This design was run with a modified .lib file in place of the original IHP SG13G2 PDK's. Gate delays, capacitances and power were changed (see the excerpt below), so these are not the results of the original IHP SG13G2. The PDK's .lef, .gds and wire RC files are unchanged.

--- src/rtl/fetch_unit.sv ---
// ---------------------------------------------------------------------------
// fetch_unit
//
// Instruction byte prefetcher. A three-state FSM (IDLE / RUN / HALTED)
// streams bytes from a combinational program ROM into a small prefetch FIFO.
// Each FIFO entry holds the byte together with the ROM address it came from.
// A single-cycle redirect flushes the FIFO and restarts fetching at a new
// address. Fetching stops after a HALT_OPCODE byte has been queued, and
// only a redirect resumes it.
//
// Parameters
//   DEPTH         prefetch FIFO entries (power of two, >= 2)
//   RESET_VECTOR  fetch address after reset
//   HALT_OPCODE   byte value that stops fetching
//
// Ports
//   clk            in   sole clock, rising edge
//   rst_n          in   asynchronous active-low reset
//   fetch_en       in   permits fetching from the ROM
//   rom_addr       out  ROM address (always the current fetch pc)
//   rom_data       in   ROM byte at rom_addr, valid in the same cycle
//   redirect       in   one-cycle jump request
//   redirect_addr  in   jump target, sampled while redirect is high
//   instr_valid    out  FIFO head holds a byte
//   instr_ready    in   consumer accepts the FIFO head
//   instr_byte     out  byte at the FIFO head
//   instr_addr     out  ROM address of instr_byte
//   halted         out  FSM is in HALTED
//   level          out  FIFO occupancy, 0..DEPTH
// ---------------------------------------------------------------------------
module fetch_unit #(
    parameter int unsigned DEPTH        = 4,
    parameter logic [15:0] RESET_VECTOR = 16'h0000,
    parameter logic [7:0]  HALT_OPCODE  = 8'hFF
) (
    input  logic                     clk,
    input  logic                     rst_n,
    input  logic                     fetch_en,
    output logic [15:0]              rom_addr,
    input  logic [7:0]               rom_data,
    input  logic                     redirect,
    input  logic [15:0]              redirect_addr,
    output logic                     instr_valid,
    input  logic                     instr_ready,
    output logic [7:0]               instr_byte,
    output logic [15:0]              instr_addr,
    output logic                     halted,
    output logic [$clog2(DEPTH):0]   level
);

    localparam int PW = $clog2(DEPTH);
    localparam int LW = PW + 1;

    localparam logic [PW-1:0] PTR_ONE  = PW'(1);
    localparam logic [LW-1:0] LVL_ONE  = LW'(1);
    localparam logic [LW-1:0] LVL_FULL = LW'(DEPTH);

    typedef enum logic [1:0] {
        ST_IDLE   = 2'd0,
        ST_RUN    = 2'd1,
        ST_HALTED = 2'd2
    } state_t;

    state_t         state_q, state_d;
    logic [15:0]    fetch_pc_q, fetch_pc_d;
    logic [PW-1:0]  wr_ptr_q, wr_ptr_d;
    logic [PW-1:0]  rd_ptr_q, rd_ptr_d;
    logic [LW-1:0]  level_q, level_d;

    logic           push;
    logic           pop;

    // FIFO storage. Not reset: entries are only observable once level
    // shows them as valid, and every valid entry has been written.
    logic [7:0]     entry_byte_q [DEPTH];
    logic [15:0]    entry_addr_q [DEPTH];

    // -----------------------------------------------------------------------
    // Handshake decode
    // -----------------------------------------------------------------------
    // A redirect overrides both sides of the FIFO in its cycle.
    assign pop  = (level_q != '0) && instr_ready && !redirect;

    // Pushing into a full FIFO is allowed when the head leaves in the same
    // cycle, so a steady stream keeps the FIFO full with no bubbles.
    assign push = (state_q == ST_RUN) && fetch_en && !redirect &&
                  ((level_q != LVL_FULL) || pop);

    // -----------------------------------------------------------------------
    // Next-state logic
    // -----------------------------------------------------------------------
    always_comb begin
        state_d    = state_q;
        fetch_pc_d = fetch_pc_q;
        wr_ptr_d   = wr_ptr_q;
        rd_ptr_d   = rd_ptr_q;
        level_d    = level_q;

        if (redirect) begin
            // Flush: pointers return to a common origin so the next push
            // lands at the new head.
            state_d    = fetch_en ? ST_RUN : ST_IDLE;
            fetch_pc_d = redirect_addr;
            wr_ptr_d   = '0;
            rd_ptr_d   = '0;
            level_d    = '0;
        end else begin
            unique case (state_q)
                ST_IDLE: begin
                    if (fetch_en) begin
                        state_d = ST_RUN;
                    end
                end
                ST_RUN: begin
                    if (!fetch_en) begin
                        state_d = ST_IDLE;
                    end else if (push && (rom_data == HALT_OPCODE)) begin
                        // The halt byte itself is still queued for the
                        // consumer; only further fetching stops.
                        state_d = ST_HALTED;
                    end
                end
                ST_HALTED: begin
                    state_d = ST_HALTED;
                end
                default: begin
                    state_d = ST_IDLE;
                end
            endcase

            if (push) begin
                fetch_pc_d = fetch_pc_q + 16'd1;
                wr_ptr_d   = wr_ptr_q + PTR_ONE;
            end

            if (pop) begin
                rd_ptr_d = rd_ptr_q + PTR_ONE;
            end

            unique case ({push, pop})
                2'b10:   level_d = level_q + LVL_ONE;
                2'b01:   level_d = level_q - LVL_ONE;
                default: level_d = level_q;
            endcase
        end
    end

    // -----------------------------------------------------------------------
    // Control registers
    // -----------------------------------------------------------------------
    always_ff @(posedge clk or negedge rst_n) begin
        if (!rst_n) begin
            state_q    <= ST_IDLE;
            fetch_pc_q <= RESET_VECTOR;
            wr_ptr_q   <= '0;
            rd_ptr_q   <= '0;
            level_q    <= '0;
        end else begin
            state_q    <= state_d;
            fetch_pc_q <= fetch_pc_d;
            wr_ptr_q   <= wr_ptr_d;
            rd_ptr_q   <= rd_ptr_d;
            level_q    <= level_d;
        end
    end

    // -----------------------------------------------------------------------
    // FIFO entries: one write-enabled register pair per slot
    // -----------------------------------------------------------------------
    generate
        for (genvar gi = 0; gi < DEPTH; gi++) begin : g_entry
            always_ff @(posedge clk) begin
                if (push && (wr_ptr_q == PW'(gi))) begin
                    entry_byte_q[gi] <= rom_data;
                    entry_addr_q[gi] <= fetch_pc_q;
                end
            end
        end
    endgenerate

    // -----------------------------------------------------------------------
    // Outputs
    // -----------------------------------------------------------------------
    // The head is read asynchronously so a byte pushed at one edge is
    // presented in the very next cycle.
    assign instr_byte  = entry_byte_q[rd_ptr_q];
    assign instr_addr  = entry_addr_q[rd_ptr_q];
    assign instr_valid = (level_q != '0);
    assign level       = level_q;
    assign rom_addr    = fetch_pc_q;
    assign halted      = (state_q == ST_HALTED);

endmodule

--- config.mk ---
export PLATFORM = ihp-sg13g2
export DESIGN_NAME = fetch_unit
export DESIGN_NICKNAME = d
export VERILOG_FILES = /design/src/rtl/fetch_unit.sv
export SDC_FILE = /design/constraint.sdc
export NUM_CORES = 1
export LEC_CHECK = 0
export CORE_MARGIN = 20
export CORE_UTILIZATION = 55
export DETAILED_ROUTE_END_ITERATION = 8
export DONT_BUFFER_PORTS = 1
export LIB_FILES = /design/modified/sg13g2_stdcell_typ_1p20V_25C.lib
export PLACE_DENSITY_LB_ADDON = 0.25
export SYNTH_ARGS = -nofsm -noshare
export SYNTH_HDL_FRONTEND = slang
export SYNTH_SLANG_ARGS = --single-unit
--- constraint.sdc ---
create_clock -name clk -period 3.32 [get_ports clk]
set_input_delay 0.332 -clock clk [delete_from_list [all_inputs] [get_ports clk]]
set_output_delay 0.332 -clock clk [all_outputs]
set_load 0.01 [all_outputs]
--- ihp-sg13g2_excerpts/config.mk ---
# Some lines of ihp-sg13g2/config.mk
# A value set with ?= is a default, which the design's own settings replace.
export DONT_USE_CELLS += \
sg13g2_lgcp_1 \
sg13g2_sighold \
sg13g2_slgcp_1 \
sg13g2_dfrbp_2
export IO_PLACER_V ?= Metal2
export IO_PLACER_H ?= Metal3
export MIN_ROUTING_LAYER    ?= Metal2
export MAX_ROUTING_LAYER    ?= Metal5
--- ihp-sg13g2_excerpts/tech.lef ---
# Some lines of ihp-sg13g2/lef/sg13g2_tech.lef
LAYER Metal1
  TYPE ROUTING ;
  DIRECTION HORIZONTAL ;
  PITCH 0.42 ;
  WIDTH 0.16 ;
END Metal1
LAYER Metal2
  TYPE ROUTING ;
  DIRECTION VERTICAL ;
  PITCH 0.48 ;
  WIDTH 0.20 ;
END Metal2
LAYER Metal3
  TYPE ROUTING ;
  DIRECTION HORIZONTAL ;
  PITCH 0.42 ;
  WIDTH 0.20 ;
END Metal3
LAYER Metal4
  TYPE ROUTING ;
  DIRECTION VERTICAL ;
  PITCH 0.48 ;
  WIDTH 0.20 ;
END Metal4
LAYER Metal5
  TYPE ROUTING ;
  DIRECTION HORIZONTAL ;
  PITCH 0.42 ;
  WIDTH 0.20 ;
END Metal5
# Some lines of ihp-sg13g2/lef/sg13g2_stdcell.lef
SITE CoreSite
  CLASS CORE ;
  SIZE 0.48 BY 3.78 ;
END CoreSite
--- ihp-sg13g2_excerpts/setRC.tcl ---
# Some lines of ihp-sg13g2/setRC.tcl
# kohm/um and pF/um, for estimates until the routed wires are extracted.
set_layer_rc -layer Metal2 -resistance 2.53519E-03 -capacitance 1.69121E-04
set_layer_rc -layer Metal3 -resistance 1.54329E-03 -capacitance 1.82832E-04
set_layer_rc -layer Metal4 -resistance 6.31424E-04 -capacitance 1.66454E-04
set_layer_rc -layer Metal5 -resistance 6.84051E-04 -capacitance 8.57431E-05
set_wire_rc -signal -resistance 2.07259E-03 -capacitance 1.73072E-04
set_wire_rc -clock -resistance 2.48603E-03 -capacitance 1.44812E-04
--- ihp-sg13g2_excerpts/modified/cells.lib ---
/* modified .lib (not the original values) */
/* An excerpt, not the whole library; the values are the modified ones that the flow read. It holds,
   for a selection of cell families, the type with the most instances after synthesis of the first
   run. Some cells of the worst setup path after synthesis of the first run are included. Delay
   tables are given for some arcs of that path, cut to the rows and columns near its slews and
   loads. Of an arc's conditions, only those that set its delay on the path are kept. The other
   tables are samples, cut to their first index points. Other cells, attributes and tables are
   omitted. */
/* /design/modified/sg13g2_stdcell_typ_1p20V_25C.lib (modified) */
library (sg13g2_stdcell_typ_1p20V_25C) {
  delay_model : table_lookup;
  capacitive_load_unit (1,pf);
  leakage_power_unit : "1pW";
  time_unit : "1ns";
  voltage_unit : "1V";
  nom_voltage : 1.2;
  power_lut_template (POWER_7x7ds1) {
    variable_1 : input_transition_time;
    variable_2 : total_output_net_capacitance;
  }
  lu_table_template (TIMING_DELAY_7x7ds1) {
    variable_1 : input_net_transition;
    variable_2 : total_output_net_capacitance;
  }
  power_lut_template (passive_POWER_7x1ds1) {
    variable_1 : input_transition_time;
  }
  cell (sg13g2_a21oi_1) {
    area : 9.072;
    cell_leakage_power : 72.1205;
    pin (Y) {
      direction : "output";
      function : "!((A1*A2)+B1)";
      timing () {
        related_pin : "A1";
        timing_sense : negative_unate;
        timing_type : combinational;
        cell_rise (TIMING_DELAY_7x7ds1) {
          index_1 ("0.0186, 0.0966");
          index_2 ("0.001, 0.0234, 0.039");
          values ( \
            "0.0318989, 0.121518, 0.18274", \
            "0.0494005, 0.14359, 0.205101" \
          );
        }
      }
    }
    pin (A1) {
      direction : "input";
      capacitance : 0.0044606;
    }
    pin (A2) {
      direction : "input";
      capacitance : 0.00451325;
    }
    pin (B1) {
      direction : "input";
      capacitance : 0.00425987;
    }
  }
  cell (sg13g2_and4_1) {
    area : 14.5152;
    cell_leakage_power : 94.1836;
    pin (X) {
      direction : "output";
      function : "(A*B*C*D)";
      timing () {
        related_pin : "A";
        timing_sense : positive_unate;
        timing_type : combinational;
        cell_rise (TIMING_DELAY_7x7ds1) {
          index_1 ("0.0186, 0.0966");
          index_2 ("0.001, 0.0234, 0.039");
          values ( \
            "0.126299, 0.218282, 0.268862", \
            "0.159685, 0.252428, 0.302919" \
          );
        }
      }
    }
    pin (A) {
      direction : "input";
      capacitance : 0.00244086;
    }
    pin (B) {
      direction : "input";
      capacitance : 0.00257066;
    }
    pin (C) {
      direction : "input";
      capacitance : 0.00256593;
    }
    pin (D) {
      direction : "input";
      capacitance : 0.00257412;
    }
  }
  cell (sg13g2_buf_1) {
    area : 7.2576;
    cell_leakage_power : 54.0553;
    pin (X) {
      direction : "output";
      function : "A";
      timing () {
        related_pin : "A";
        timing_sense : positive_unate;
        timing_type : combinational;
        cell_rise (TIMING_DELAY_7x7ds1) {
          index_1 ("0.0186, 0.0966, 0.174, 0.3294, 0.6408");
          index_2 ("0.0648, 0.108, 0.18");
          values ( \
            "0.249285, 0.379047, 0.595315", \
            "0.285865, 0.415826, 0.63199", \
            "0.309181, 0.438968, 0.65546", \
            "0.343221, 0.472855, 0.689137", \
            "0.392728, 0.521881, 0.738024" \
          );
        }
      }
      internal_power () {
        related_pin : "A";
        rise_power (POWER_7x7ds1) {
          index_1 ("0.0186, 0.0966");
          index_2 ("0.001, 0.0234");
          values ( \
            "0.00577156, 0.00618566", \
            "0.00549748, 0.0058369" \
          );
        }
      }
    }
    pin (A) {
      direction : "input";
      capacitance : 0.00258026;
    }
  }
  cell (sg13g2_dfrbpq_1) {
    area : 48.9888;
    cell_leakage_power : 372.677;
    pin (Q) {
      direction : "output";
      function : "IQ";
      timing () {
        related_pin : "CLK";
        timing_sense : non_unate;
        timing_type : rising_edge;
        cell_rise (TIMING_DELAY_7x7ds1) {
          index_1 ("0.0186, 0.0966, 0.174");
          index_2 ("0.001, 0.0234, 0.039");
          values ( \
            "0.182885, 0.259221, 0.3099", \
            "0.226843, 0.303851, 0.354667", \
            "0.256876, 0.333742, 0.384545" \
          );
        }
      }
    }
    pin (CLK) {
      direction : "input";
      capacitance : 0.00282507;
      internal_power () {
        rise_power (passive_POWER_7x1ds1) {
          index_1 ("0.0186, 0.0966");
          values ( \
            "0.00950025, 0.00916803" \
          );
        }
      }
    }
    pin (D) {
      direction : "input";
      capacitance : 0.00144801;
    }
    pin (RESET_B) {
      direction : "input";
      capacitance : 0.00518839;
    }
    ff (IQ,IQN) {
      clear : "RESET_B'";
      clocked_on : "CLK";
      next_state : "D";
    }
  }
  cell (sg13g2_inv_1) {
    area : 5.4432;
    cell_leakage_power : 32.1316;
    pin (Y) {
      direction : "output";
      function : "!(A)";
      timing () {
        related_pin : "A";
        timing_sense : negative_unate;
        timing_type : combinational;
        cell_rise (TIMING_DELAY_7x7ds1) {
          index_1 ("0.0186, 0.0966, 0.174");
          index_2 ("0.001, 0.0234, 0.039");
          values ( \
            "0.0135727, 0.056032, 0.0845704", \
            "0.02629, 0.0840701, 0.113746", \
            "0.0326431, 0.10628, 0.139416" \
          );
        }
      }
    }
    pin (A) {
      direction : "input";
      capacitance : 0.00358431;
    }
  }
  cell (sg13g2_mux2_1) {
    area : 18.144;
    cell_leakage_power : 177.364;
    pin (X) {
      direction : "output";
      function : "(!S*A0)+(S*A1)";
      internal_power () {
        related_pin : "S";
        rise_power (POWER_7x7ds1) {
          index_1 ("0.0186, 0.0966");
          index_2 ("0.001, 0.0234");
          values ( \
            "0.00762449, 0.00794419", \
            "0.00754776, 0.00785125" \
          );
        }
      }
    }
    pin (A0) {
      direction : "input";
      capacitance : 0.00344788;
    }
    pin (A1) {
      direction : "input";
      capacitance : 0.00357692;
    }
    pin (S) {
      direction : "input";
      capacitance : 0.00626238;
    }
  }
  cell (sg13g2_mux4_1) {
    area : 38.1024;
    pin (X) {
      direction : "output";
      function : "(A0*(!S0*!S1))+(A1*(S0*!S1))+(A2*(!S0*S1))+(A3*(S0*S1))";
      timing () {
        related_pin : "S0";
        timing_sense : negative_unate;
        timing_type : combinational;
        when : "(A2 * !A3 * S1)";
        cell_fall (TIMING_DELAY_7x7ds1) {
          index_1 ("0.3294, 0.6408");
          index_2 ("0.001, 0.0234");
          values ( \
            "0.347312, 0.441525", \
            "0.412272, 0.506798" \
          );
        }
      }
    }
    pin (A0) {
      direction : "input";
      capacitance : 0.00345018;
    }
    pin (A1) {
      direction : "input";
      capacitance : 0.00342208;
    }
    pin (A2) {
      direction : "input";
      capacitance : 0.0034485;
    }
    pin (A3) {
      direction : "input";
      capacitance : 0.00352508;
    }
    pin (S0) {
      direction : "input";
      capacitance : 0.0102285;
    }
    pin (S1) {
      direction : "input";
      capacitance : 0.00622238;
    }
  }
  cell (sg13g2_nand3_1) {
    area : 9.072;
    cell_leakage_power : 50.5672;
    pin (Y) {
      direction : "output";
      function : "!(A*B*C)";
      timing () {
        related_pin : "A";
        timing_sense : negative_unate;
        timing_type : combinational;
        cell_rise (TIMING_DELAY_7x7ds1) {
          index_1 ("0.0186, 0.0966, 0.174");
          index_2 ("0.001, 0.0234, 0.039");
          values ( \
            "0.0307423, 0.107265, 0.159151", \
            "0.059153, 0.158842, 0.212396", \
            "0.073251, 0.199828, 0.259554" \
          );
        }
      }
    }
    pin (A) {
      direction : "input";
      capacitance : 0.00285097;
    }
    pin (B) {
      direction : "input";
      capacitance : 0.0029794;
    }
    pin (C) {
      direction : "input";
      capacitance : 0.00294938;
    }
  }
  cell (sg13g2_nor2_1) {
    area : 7.2576;
    cell_leakage_power : 29.8525;
    pin (Y) {
      direction : "output";
      function : "!(A+B)";
      timing () {
        related_pin : "A";
        timing_sense : negative_unate;
        timing_type : combinational;
        cell_rise (TIMING_DELAY_7x7ds1) {
          index_1 ("0.0186, 0.0966, 0.174");
          index_2 ("0.001, 0.0234");
          values ( \
            "0.0444648, 0.183292", \
            "0.0695472, 0.216282", \
            "0.0831761, 0.245068" \
          );
        }
      }
    }
    pin (A) {
      direction : "input";
      capacitance : 0.00413532;
    }
    pin (B) {
      direction : "input";
      capacitance : 0.00396992;
    }
  }
  cell (sg13g2_o21ai_1) {
    area : 9.072;
    cell_leakage_power : 45.5904;
    pin (Y) {
      direction : "output";
      function : "!((A1+A2)*B1)";
      timing () {
        related_pin : "A1";
        timing_sense : negative_unate;
        timing_type : combinational;
        cell_rise (TIMING_DELAY_7x7ds1) {
          index_1 ("0.0186, 0.0966");
          index_2 ("0.001, 0.0234");
          values ( \
            "0.0441154, 0.147594", \
            "0.0629299, 0.168981" \
          );
        }
      }
    }
    pin (A1) {
      direction : "input";
      capacitance : 0.00377614;
    }
    pin (A2) {
      direction : "input";
      capacitance : 0.00374147;
    }
    pin (B1) {
      direction : "input";
      capacitance : 0.00359479;
    }
  }
  cell (sg13g2_or3_1) {
    area : 12.7008;
    cell_leakage_power : 85.3461;
    pin (X) {
      direction : "output";
      function : "(A+B+C)";
      timing () {
        related_pin : "A";
        timing_sense : positive_unate;
        timing_type : combinational;
        cell_rise (TIMING_DELAY_7x7ds1) {
          index_1 ("0.0186, 0.0966, 0.174");
          index_2 ("0.001, 0.0234");
          values ( \
            "0.0794044, 0.162602", \
            "0.129694, 0.213377", \
            "0.163884, 0.24891" \
          );
        }
      }
    }
    pin (A) {
      direction : "input";
      capacitance : 0.00373569;
    }
    pin (B) {
      direction : "input";
      capacitance : 0.00363979;
    }
    pin (C) {
      direction : "input";
      capacitance : 0.00346044;
    }
  }
  cell (sg13g2_tiehi) {
    area : 7.2576;
    cell_leakage_power : 30.775;
    pin (L_HI) {
      direction : "output";
      function : "1";
    }
  }
  cell (sg13g2_xnor2_1) {
    area : 14.5152;
    cell_leakage_power : 77.9068;
    pin (Y) {
      direction : "output";
      function : "!(A^B)";
      timing () {
        related_pin : "A";
        timing_sense : non_unate;
        timing_type : combinational;
        cell_rise (TIMING_DELAY_7x7ds1) {
          index_1 ("0.0186, 0.0966");
          index_2 ("0.001, 0.0234");
          values ( \
            "0.0522203, 0.178958", \
            "0.0786603, 0.20984" \
          );
        }
      }
    }
    pin (A) {
      direction : "input";
      capacitance : 0.00567801;
    }
    pin (B) {
      direction : "input";
      capacitance : 0.00513919;
    }
  }
}
Results with the modified .lib:
=== After elaboration in Yosys (flattened, before gate mapping) ===
Memories as Yosys holds them, arrays and structs flattened.
Index checks and enable logic that the tools add are counted.

* Bits of input ports: 29
* Memory bits (writable): 96
* Register bits after elaboration: 25
* Output and inout port bits: 45
* Logic and storage cells: 88
* Memories kept: 2

{| class="wikitable"
|+ Memories
! name !! depth !! width !! rd ports !! clocked after Yosys merged registers in !! write ports !! RTL line !! source
|-
| entry_addr_q || 4 || 16 || 1 || 0 || 1 || 76 || <nowiki>logic [15:0] entry_addr_q [DEPTH];</nowiki>
|-
| entry_byte_q || 4 || 8 || 1 || 0 || 1 || 75 || <nowiki>logic [7:0] entry_byte_q [DEPTH];</nowiki>
|}

* Mux-type cells: 40
* $add $sub $neg: 5
* Eq/ne operators: 11
* Reduce and logical (&&, ||, !) cells: 25

{| class="wikitable"
|+ Operator list
! operator !! number
|-
| 16-bit 2-to-1 mux || 5
|-
| 16-bit OR reduction || 3
|-
| 2-bit 2-to-1 mux || 14
|-
| 8-bit 2-to-1 mux || 3
|-
| 8-bit OR reduction || 3
|-
| 16-bit by 1-bit adder with 16-bit output (second input constant) || 1
|-
| 1-bit 2-to-1 mux || 15
|-
| 1-bit logical AND || 10
|-
| 2-bit == test (second input constant) || 4
|-
| 8-bit == test (second input constant) || 1
|-
| 2-bit by 1-bit == test with 1-bit output (second input constant) || 3
|-
| 3-bit inequality test (second input constant) || 2
|-
| 2-bit case mux with 3 select lines || 1
|-
| 3-bit case mux with 2 select lines || 1
|-
| 3-bit nonzero test || 2
|-
| 2-bit by 1-bit adder with 2-bit output (second input constant) || 2
|-
| 2-bit zero test || 2
|-
| 4-bit by 3-bit inequality test with 1-bit output (second input constant) || 1
|-
| 2-bit nonzero test || 2
|-
| 3-bit by 1-bit adder with 3-bit output (second input constant) || 1
|-
| 3-bit 2-to-1 mux || 1
|-
| 3-bit by 1-bit subtractor with 3-bit output (second input constant) || 1
|-
| 2-bit AND reduction || 1
|-
| 1-bit zero test || 1
|-
| 1-bit logical OR || 1
|}

=== Longest topological paths before layout ===
Gate-level depths: netlist of the first run.

* Word-level depth: 12
* Depth in mapped cells: 9
* Depth with buffers taken out: 5

=== Worst setup path after synthesis of the first run ===
Ideal clock, no wire load.

* Path type: reg-to-output
* Start: register rd_ptr_q[0]
* End: output instr_addr[13]
* Cell stages (with the launch flop): 4
* Arrival: 1.361 ns
* Path slack: 1.627 ns
* Buffers on the path: 2
* Data required time: 2.988 ns
* Cells stage by stage: dfrbpq_1 -> buf_1 -> buf_1 -> mux4_1

* Cells in the longest elaborated chain, start to end: 1

{| class="wikitable"
|+ Ends and longest elaborated chain
! item !! RTL line !! source
|-
| from (decl) || 67 || <nowiki>logic [PW-1:0] rd_ptr_q, rd_ptr_d;</nowiki>
|-
| from (signal assigned) || 162 || <nowiki>rd_ptr_q <= rd_ptr_d;</nowiki>
|-
| memory 4 x 16 bit || -- ||
|-
| to (decl) || 46 || <nowiki>output logic [15:0] instr_addr,</nowiki>
|}

No other way between the ends.

=== Worst setup path in the final report of the first run ===
* Start: register state_q[1]
* End: memory entry_addr_q[3][13]

* Cells in the longest elaborated chain, start to end: 11
* Elaborated cells on any way between the ends: 27
* Classes of those cells: eq/ne (1); mux (16); reduce/logical (10)

{| class="wikitable"
|+ Ends and longest elaborated chain
! item !! RTL line !! source
|-
| from (decl) || 64 || <nowiki>state_t state_q, state_d;</nowiki>
|-
| from (signal assigned) || 159 || <nowiki>state_q <= state_d;</nowiki>
|-
| 2-bit by 1-bit == test with 1-bit output * || 86 || <nowiki>assign push = (state_q == ST_RUN) && fetch_en && !redirect &&</nowiki>
|-
| 1-bit logical AND * (3 in series) || 86 ||
|-
| 1-bit logical AND || 173 || <nowiki>if (push && (wr_ptr_q == PW'(gi))) begin</nowiki>
|-
| 1-bit 2-to-1 mux || 173 ||
|-
| 1-bit 2-to-1 mux (implied by the code) || 175 || <nowiki>entry_addr_q[gi] <= fetch_pc_q;</nowiki>
|-
| 16-bit OR reduction (no source line) || -- ||
|-
| 2-bit 2-to-1 mux (no source line) / 1-bit 2-to-1 mux (equally long branches) (3 in series) || -- ||
|-
| to (decl) || 76 ||
|}

Mark *: on every way between the ends. The rest lies on a longest branch, timed or not.

=== Use of the excerpt's cells after synthesis of the first run ===
{| class="wikitable"
|+ Cells by type
! cell !! number !! area (µm²)
|-
| dfrbpq_1 || 121 || 5927.6
|-
| mux2_1 || 99 || 1796.3
|-
| mux4_1 || 24 || 914.5
|-
| buf_1 || 24 || 174.2
|-
| nor2_1 || 16 || 116.1
|-
| nand3_1 || 15 || 136.1
|-
| inv_1 || 14 || 76.2
|-
| a21oi_1 || 12 || 108.9
|-
| o21ai_1 || 11 || 99.8
|-
| and4_1 || 2 || 29.0
|-
| xnor2_1 || 2 || 29.0
|-
| or3_1 || 2 || 25.4
|-
| tiehi || 1 || 7.3
|-
| other types (21) || 93 || 993.9
|-
| total || 436 || 10434.2
|}

=== Slew, load and delay along the worst setup path after synthesis of the first run ===
Ideal clock, no wire load.

* Path type: reg-to-output
* Clock arrival at the launching flip-flop: 0.0000 ns

{| class="wikitable"
|+ Arc by arc
! cell !! arc !! transitions !! input slew (ns) !! output load (pF) !! arc delay (ns)
|-
| dfrbpq_1 || CLK to Q || rise to rise || 0.0000 || 0.0026 || 0.1779
|-
| buf_1 || A to X || rise to rise || 0.0273 || 0.0695 || 0.2674
|-
| buf_1 || A to X || rise to rise || 0.3129 || 0.1156 || 0.4920
|-
| mux4_1 || S0 to X || rise to fall || 0.5143 || 0.0100 || 0.4238
|}

* Arrival: 1.3612 ns
* Data required time: 2.9880 ns
* Path slack: 1.6268 ns

Results with the modified .lib:
==> impl_metrics.json, run 1 <==
{
  "irDropWorstVdd_mv": 2.52,
  "path_max_fanout": 8,
  "required_ns": 3.66,
  "hpwl_um": 13700,
  "die-area_mm2": 0.0316,
  "maxSlewViolCount": 0,
  "synth_area_mm2": 0.0104,
  "rows": 35,
  "tns_ns": 0,
  "overflow": 0,
  "syn2layout_area_growth_pct": 20.6,
  "hp-start": "redirect_addr[9]",
  "cts_buffers": 49,
  "rrSetupSlack_ns": 0.92,
  "hp-class": "in2reg",
  "rsz0062_at_grt": "no",
  "grt_first_pass_wirelength_um": 30100,
  "min_period_ns": 2.40,
  "relSlewSlack": 0.754,
  "fillers": 785,
  "hold_depth": 2,
  "p_leak_nw": 248,
  "p_comb_frac": 0.109,
  "metal3_length_um": 9020,
  "p_int_mw": 2.89,
  "post_drt_wl_per_cell_um": 31.7,
  "setup_violations": 0,
  "cp_top_family": "simple AND/OR/NAND/NOR gates",
  "htree_levels": 5,
  "holdWs_ns": 0.0165,
  "synth_comb_area_leader": "multiplexers",
  "violations": "fanout limit",
  "p_total_mw": 3.63,
  "routed_via_density": 6.15,
  "n_tap_cell": 0,
  "yosys.area_share.simple": 0.0829,
  "start_util": 0.575,
  "first_pass_iters": 4,
  "crit_chain": "nand3b_1, or2_1, nor2_2, buf_1, nand3_1, buf_2, mux2_1",
  "synth-xor-area-share": 0.00556,
  "min_to": "rom_addr[9]",
  "cp.arrival_ns": 2.74,
  "synth.distinct_cells": 34,
  "yosys_warnings": 1,
  "cp_num_buf_inv": 2,
  "clock_sinks": 121,
  "insertion_delay_ns": 0.48,
  "die_w_um": 178,
  "ant_nets": 0,
  "grt_usage": 0.0853,
  "cap_violations": 0,
  "syn-instance-count": 436,
  "reg2reg_from": "state_q[1]",
  "worst_pin_slew_ns": 0.617,
  "place_congestion": 0.530,
  "power_switching_mw": 0.744,
  "drive_gt1_frac": 0.103,
  "rr_worst_depth": 7,
  "cp-end-kind": "flip-flop",
  "root_buffer": "buf_4",
  "wl_metal2_um": 10500,
  "synth_ff_type": "dfrbpq_1",
  "startpoint_type": "flip-flop",
  "criticalPathCategory": "reg2reg",
  "r2r_end": "entry_addr_q[3][13]",
  "p_seq_frac": 0.555,
  "syn_area_per_cell_um2": 23.9,
  "postCtsSetupRepairBufs": 0,
  "hold_viol": 0,
  "antenna_cells": 0,
  "dr_wl_metal4_um": 233,
  "clockBufferDepth": 3,
  "cts_resized": 0,
  "fin_nets": 647,
  "antenna_found_initial": 0,
  "swShare": 0.205,
  "clock_skew_ns": 0.00898,
  "fin_ws_ns": 0.918,
  "fin_util": 0.693,
  "port_buffers": 0,
  "drtIter0Drc": 154,
  "ctsHoldBuffers": 27,
  "wl_um": 19700,
  "first_global_vias": 4096,
  "tritoncts": "built",
  "clockPowerShare": 0.336,
  "via_count": 3832,
  "synth_compound_area_frac": 0.0382,
  "path_clk_slew_ns": 0.04,
  "fmax_mhz": 416,
  "dpl_worst_slack_ns": 0.865,
  "drc": 0,
  "status": "finished, violations left",
  "core-area_mm2": 0.0182,
  "min_period_over_period": 0.723,
  "grt_start_max_net_pins": 26,
  "ys_ff_latch": 121,
  "yosysSeqAreaShare": 0.568,
  "pin_count": 74,
  "die_h_um": 178,
  "pwr_density_cell_mw_per_mm2": 288,
  "synth.mux.area_fraction": 0.260,
  "critPathSlowestCell": "nand3_1",
  "drv_fanout": 1,
  "worst_path_largest_cell_delay_ns": 0.57
}
-- cells in the mapped netlist (all sizes together), types with 7 or more instances --
library cell / number / area, um2
a22oi: 10 / 108
nor3: 7 / 70.8
dfrbpq: 121 / 5930
nor4: 7 / 87.1
mux2: 99 / 1800
buf: 44 / 390
nor2: 18 / 138
mux4: 24 / 914
nand2: 15 / 112
a21oi: 12 / 109
inv: 14 / 76.2
nand3b: 8 / 102
o21ai: 11 / 99.8
nand3: 15 / 136
-- layout by cell type (no fill, tap or decap), drive strengths merged, types with 3 or more instances in the layout --
cell         netlist  routed
nor4               7       7
a21oi             12      12
nor2              18      18
buf               44      98
nand3             15      15
mux2              99      99
nand2b             4       4
nand4              6       6
a22oi             10      10
nor3               7       7
o21ai             11      11
dfrbpq           121     121
inv               14      14
mux4              24      24
nand3b             8       8
tiehi              1      96
a21o               3       3
nand2             15      15
dlygate4sd3        0      38
a221oi             3       3
-- layout make-up --
class,instances,area [um2],area share
flip-flops and latches,121,5930,0.471
multi-input cells,256,4030,0.321
repair buffers,80,931,0.0740
clock buffers,56,920,0.0731
tie cells,96,697,0.0554
inverters,14,76.2,0.00606
-- routing by layer --
layer / track usage / part of all wire
Metal5: 0 / 0
Metal4: 0 / 0.012
Metal3: 0.141 / 0.46
Metal2: 0.207 / 0.53
-- sequential cells by signal (all words and copies together) (netlist names) --
signal        cells
entry_addr_q     64
entry_byte_q     32
rom_addr         16
level             3
rd_ptr_q          2
state_q           2
wr_ptr_q          2
-- power groups by stage --
| stage | registers [mW] | clock network, mW | logic, mW |
|---|---|---|---|
| floorplan | 1.99 | 0 | 0.304 |
| global placement | 2.03 | 0 | 0.347 |
| detailed placement | 2.04 | 0 | 0.355 |
| CTS | 2.02 | 1.22 | 0.390 |
| global route | 2.03 | 1.31 | 0.432 |
| finish | 2.01 | 1.22 | 0.396 |
-- cell families after synthesis --
| group | count (synthesis) |
|---|---|
| other | 1 |
| muxes | 123 |
| xor gates and xnor gates | 4 |
| DFF | 121 |
| and+or+nand+nor | 90 |
| buffers and inverters | 58 |
| AOI/OAI and AO/OA | 39 |
-- worst max path at each step --
stage                            from                   to  depth (start not counted)
after detailed placement     fetch_en   entry_addr_q[3][8]                          7
after floorplan           rd_ptr_q[0]       instr_addr[13]                          3
after global routing       state_q[1]  entry_addr_q[3][14]                          7
final                      state_q[1]  entry_addr_q[3][13]                          7
after global placement       fetch_en   entry_addr_q[3][7]                          7
after CTS                  state_q[1]  entry_addr_q[3][13]                          7
-- through the flow --
stage | instances | instance area [um2]
floorplan | 531 | 11100
global placement | 523 | 11000
detailed placement | 523 | 11000
CTS | 606 | 12400
global route | 623 | 12600
finish | 623 | 12600
No activity file was read; power rests on OpenSTA's default activity.
==> run 2: changes to the inputs <==
Settings changed: ABC_AREA set to 1.
Clock period 3.32 ns to 2 ns, I/O delays scaled along.
Results with the modified .lib:
==> run 2 against run 1 <==
Net effect:
- the run still ends with fanout limit unresolved
- first-iteration DRC count rose by 60%
- clock-buffer cell count did not move
- combinational power rose to 2.7 times the previous value
- final area rose by 0.95%
- global-route usage rose by 0.43 points
- non-clock buffer count rose by 34
- sequential power rose by 73%
- clock skew rose by 0.0059 ns
- register-to-register slack got worse by 0.79 ns
- critical path type unchanged
- largest power group unchanged
==> impl_metrics.json, run 2 <==
{
  "regMostFlops": "entry_addr_q",
  "dpl_worst_slack_ns": 0.104,
  "pwr_density_cell_mw_per_mm2": 519,
  "port_buffers": 0,
  "synth_most_common_cell": "nand2_1",
  "yosys_warnings": 1,
  "critPathSlowestCell": "dfrbpq_1",
  "fin_nets": 886,
  "rows": 35,
  "clock_sinks": 121,
  "violations": "fanout limit",
  "path_max_fanout": 7,
  "routed_via_density": 5.87,
  "synth_common_cells": "170 x nand2_1, 121 x dfrbpq_1, 119 x o21ai_1, 52 x a21oi_1, 41 x inv_1",
  "die_w_um": 177,
  "clock_skew_ns": 0.0148,
  "antenna_found_initial": 0,
  "place_congestion": 0.543,
  "overflow": 0,
  "crit_chain": "inv_1, nor3_2, nand4_1, buf_2, nor3_2, nand3_1, nor3_2, nand3_1, xnor2_1, o21ai_1",
  "n_tap_cell": 0,
  "synth-xor-area-share": 0.00991,
  "core-area_mm2": 0.0180,
  "clockBufferDepth": 3,
  "die-area_mm2": 0.0312,
  "netlist.area_leader.share": 0.578,
  "cp.arrival_ns": 2.21,
  "stdcell_count": 862,
  "root_buffer": "buf_4",
  "hold_depth": 5,
  "min_period_ns": 1.87,
  "cap_violations": 0,
  "grt_start_max_net_pins": 26,
  "setup_violations": 0,
  "hpwl_um": 14800,
  "post_drt_wl_per_cell_um": 24.4,
  "clockPowerShare": 0.309,
  "yosysSeqAreaShare": 0.578,
  "tritoncts": "built",
  "pin_count": 74,
  "layout_common_cells": "170 x nand2_1, 120 x dfrbpq_1, 119 x o21ai_1, 96 x tiehi, 69 x buf_1",
  "startpoint_type": "flip-flop",
  "synth.area.top_cells": "dfrbpq_1 58%, nand2_1 12%, o21ai_1 11%",
  "irDropWorstVdd_mv": 6.07,
  "via_count": 5064,
  "grt_usage": 0.0896,
  "syn-instance-count": 640,
  "path_clk_slew_ns": 0.04,
  "fmax_mhz": 535,
  "cts_buffers": 49,
  "p_comb_frac": 0.163,
  "synth_top_area_cell": "dfrbpq_1",
  "ant_nets": 0,
  "syn2layout_area_growth_pct": 24.0,
  "maxSlewViolCount": 0,
  "rr_worst_depth": 10,
  "synth_compound_area_frac": 0.190,
  "tns_ns": 0,
  "p_int_mw": 4.90,
  "final_common_cell": "nand2_1",
  "yosys.area_share.simple": 0.166,
  "die_h_um": 177,
  "p_seq_frac": 0.528,
  "htree_levels": 5,
  "hp-class": "in2reg",
  "synth_comb_area_leader": "compound AO/OA/AOI/OAI gates",
  "crit_top_cell": "nor3_2",
  "start_util": 0.568,
  "required_ns": 2.34,
  "insertion_delay_ns": 0.49,
  "worst_path_largest_cell_delay_ns": 0.28,
  "first_pass_iters": 4,
  "synth_ff_type": "dfrbpq_1",
  "power_switching_mw": 1.69,
  "synth.mux.area_fraction": 0,
  "relSlewSlack": 0.893,
  "worst_pin_slew_ns": 0.268,
  "status": "finished, violations left",
  "synth_area_mm2": 0.0102,
  "place_inst": 763,
  "drive_gt1_frac": 0.0916,
  "min_period_over_period": 0.935,
  "first_global_vias": 4868,
  "p_leak_nw": 224,
  "drc": 0,
  "antenna_cells": 0,
  "drv_fanout": 1,
  "cp-end-kind": "flip-flop",
  "p_total_mw": 6.59,
  "syn_area_per_cell_um2": 16.0,
  "largest_register_ffs": 64,
  "wl_um": 21000,
  "grt_first_pass_wirelength_um": 32000,
  "drtIter0Drc": 246,
  "criticalPathCategory": "reg2reg",
  "hold_viol": 0,
  "synth.distinct_cells": 25,
  "ys_ff_latch": 121,
  "swShare": 0.257,
  "fin_ws_ns": 0.131
}
-- run 2: cell count changes after synthesis, moves of 6 or more --
cell / change
mux2_1: -99
a21oi_1: +40
inv_1: +27
nand2_1: +156
mux4_1: -24
buf_2: -8
nand3b_1: -6
a22oi_1: +24
o21ai_1: +108
buf_1: +9
-- run 2: power groups by stage --
stage                     Combinational [mW]  Sequential (mW)  Clock (mW)
after floorplan                        0.745             3.45           0
after global placement                 0.986             3.50           0
after detailed placement                1.02             3.51           0
after CTS                               1.07             3.48        2.05
after global routing                    1.21             3.51        2.19
final                                   1.08             3.48        2.03
-- run 2: cells by family (layout without fill, tap and decap cells) --
kind of cell,after synthesis,count (layout)
buffers and inverters,84,211
other,1,96
DFF,121,121
and+or+nand+nor,220,220
AOI/OAI and AO/OA,207,207
xor gates and xnor gates,7,7
-- run 2: final timing paths --
path                             startpoint      endpoint  slack, ns
min in group asynchronous             rst_n  rom_addr[13]       0.45
worst min register to register  wr_ptr_q[0]   wr_ptr_q[0]       0.32
worst max-delay path            rom_addr[3]  rom_addr[15]       0.13
worst max register to register  rom_addr[3]  rom_addr[15]       0.13
max in group asynchronous             rst_n   rd_ptr_q[1]       0.90
worst min-delay path               redirect   wr_ptr_q[0]       0.01
-- run 2: critical path: cells and delay by family, from the launching register on --
kind	cells	cell delay, ns
xor gates and xnor gates	1	0.12
buffers and inverters	2	0.25
and+or+nand+nor	6	1.01
DFF	1	0.28
AOI/OAI and AO/OA	1	0.05
-- run 2: metrics by stage --
step / hold WS (ns) / utilization / cell area (um2)
global placement: 0.285 / 0.618 / 11100
floorplan: 0.291 / - / 10900
global route: 0.00253 / 0.704 / 12700
detailed placement: 0.286 / 0.618 / 11100
finish: 0.0109 / 0.704 / 12700
CTS: 0.00322 / 0.699 / 12600
-- run 2: layer usage --
layer / wire length [um] / vias to the layer above / global-route usage / part of all wire
Metal3: 9430 / 160 / 0.142 / 0.45
Metal5: 21 / - / 0 / 0.0010
Metal2: 10700 / 2307 / 0.223 / 0.51
Metal1: - / 2595 / - / -
Metal4: 898 / 2 / 0.00337 / 0.043
-- run 2: what timing repair did --
| action | 4_1_cts | 5_1_grt |
|---|---|---|
| setup endpoints to repair | 0 | 69 |
| resized for setup | 0 | 8 |
| endpoints found under the hold margin | 82 | 0 |
| setup buffers | 0 | 2 |
| hold buffers | 33 | 0 |
-- run 2: final cells by class --
class                           instances  area, um2
Sequential cell                       121       5930
Tie cell                               96        697
Timing Repair Buffer                  114       1160
Clock buffer                           56        920
Fill cell                             836       5330
Multi-Input combinational cell        434       3770
Inverter                               41        223
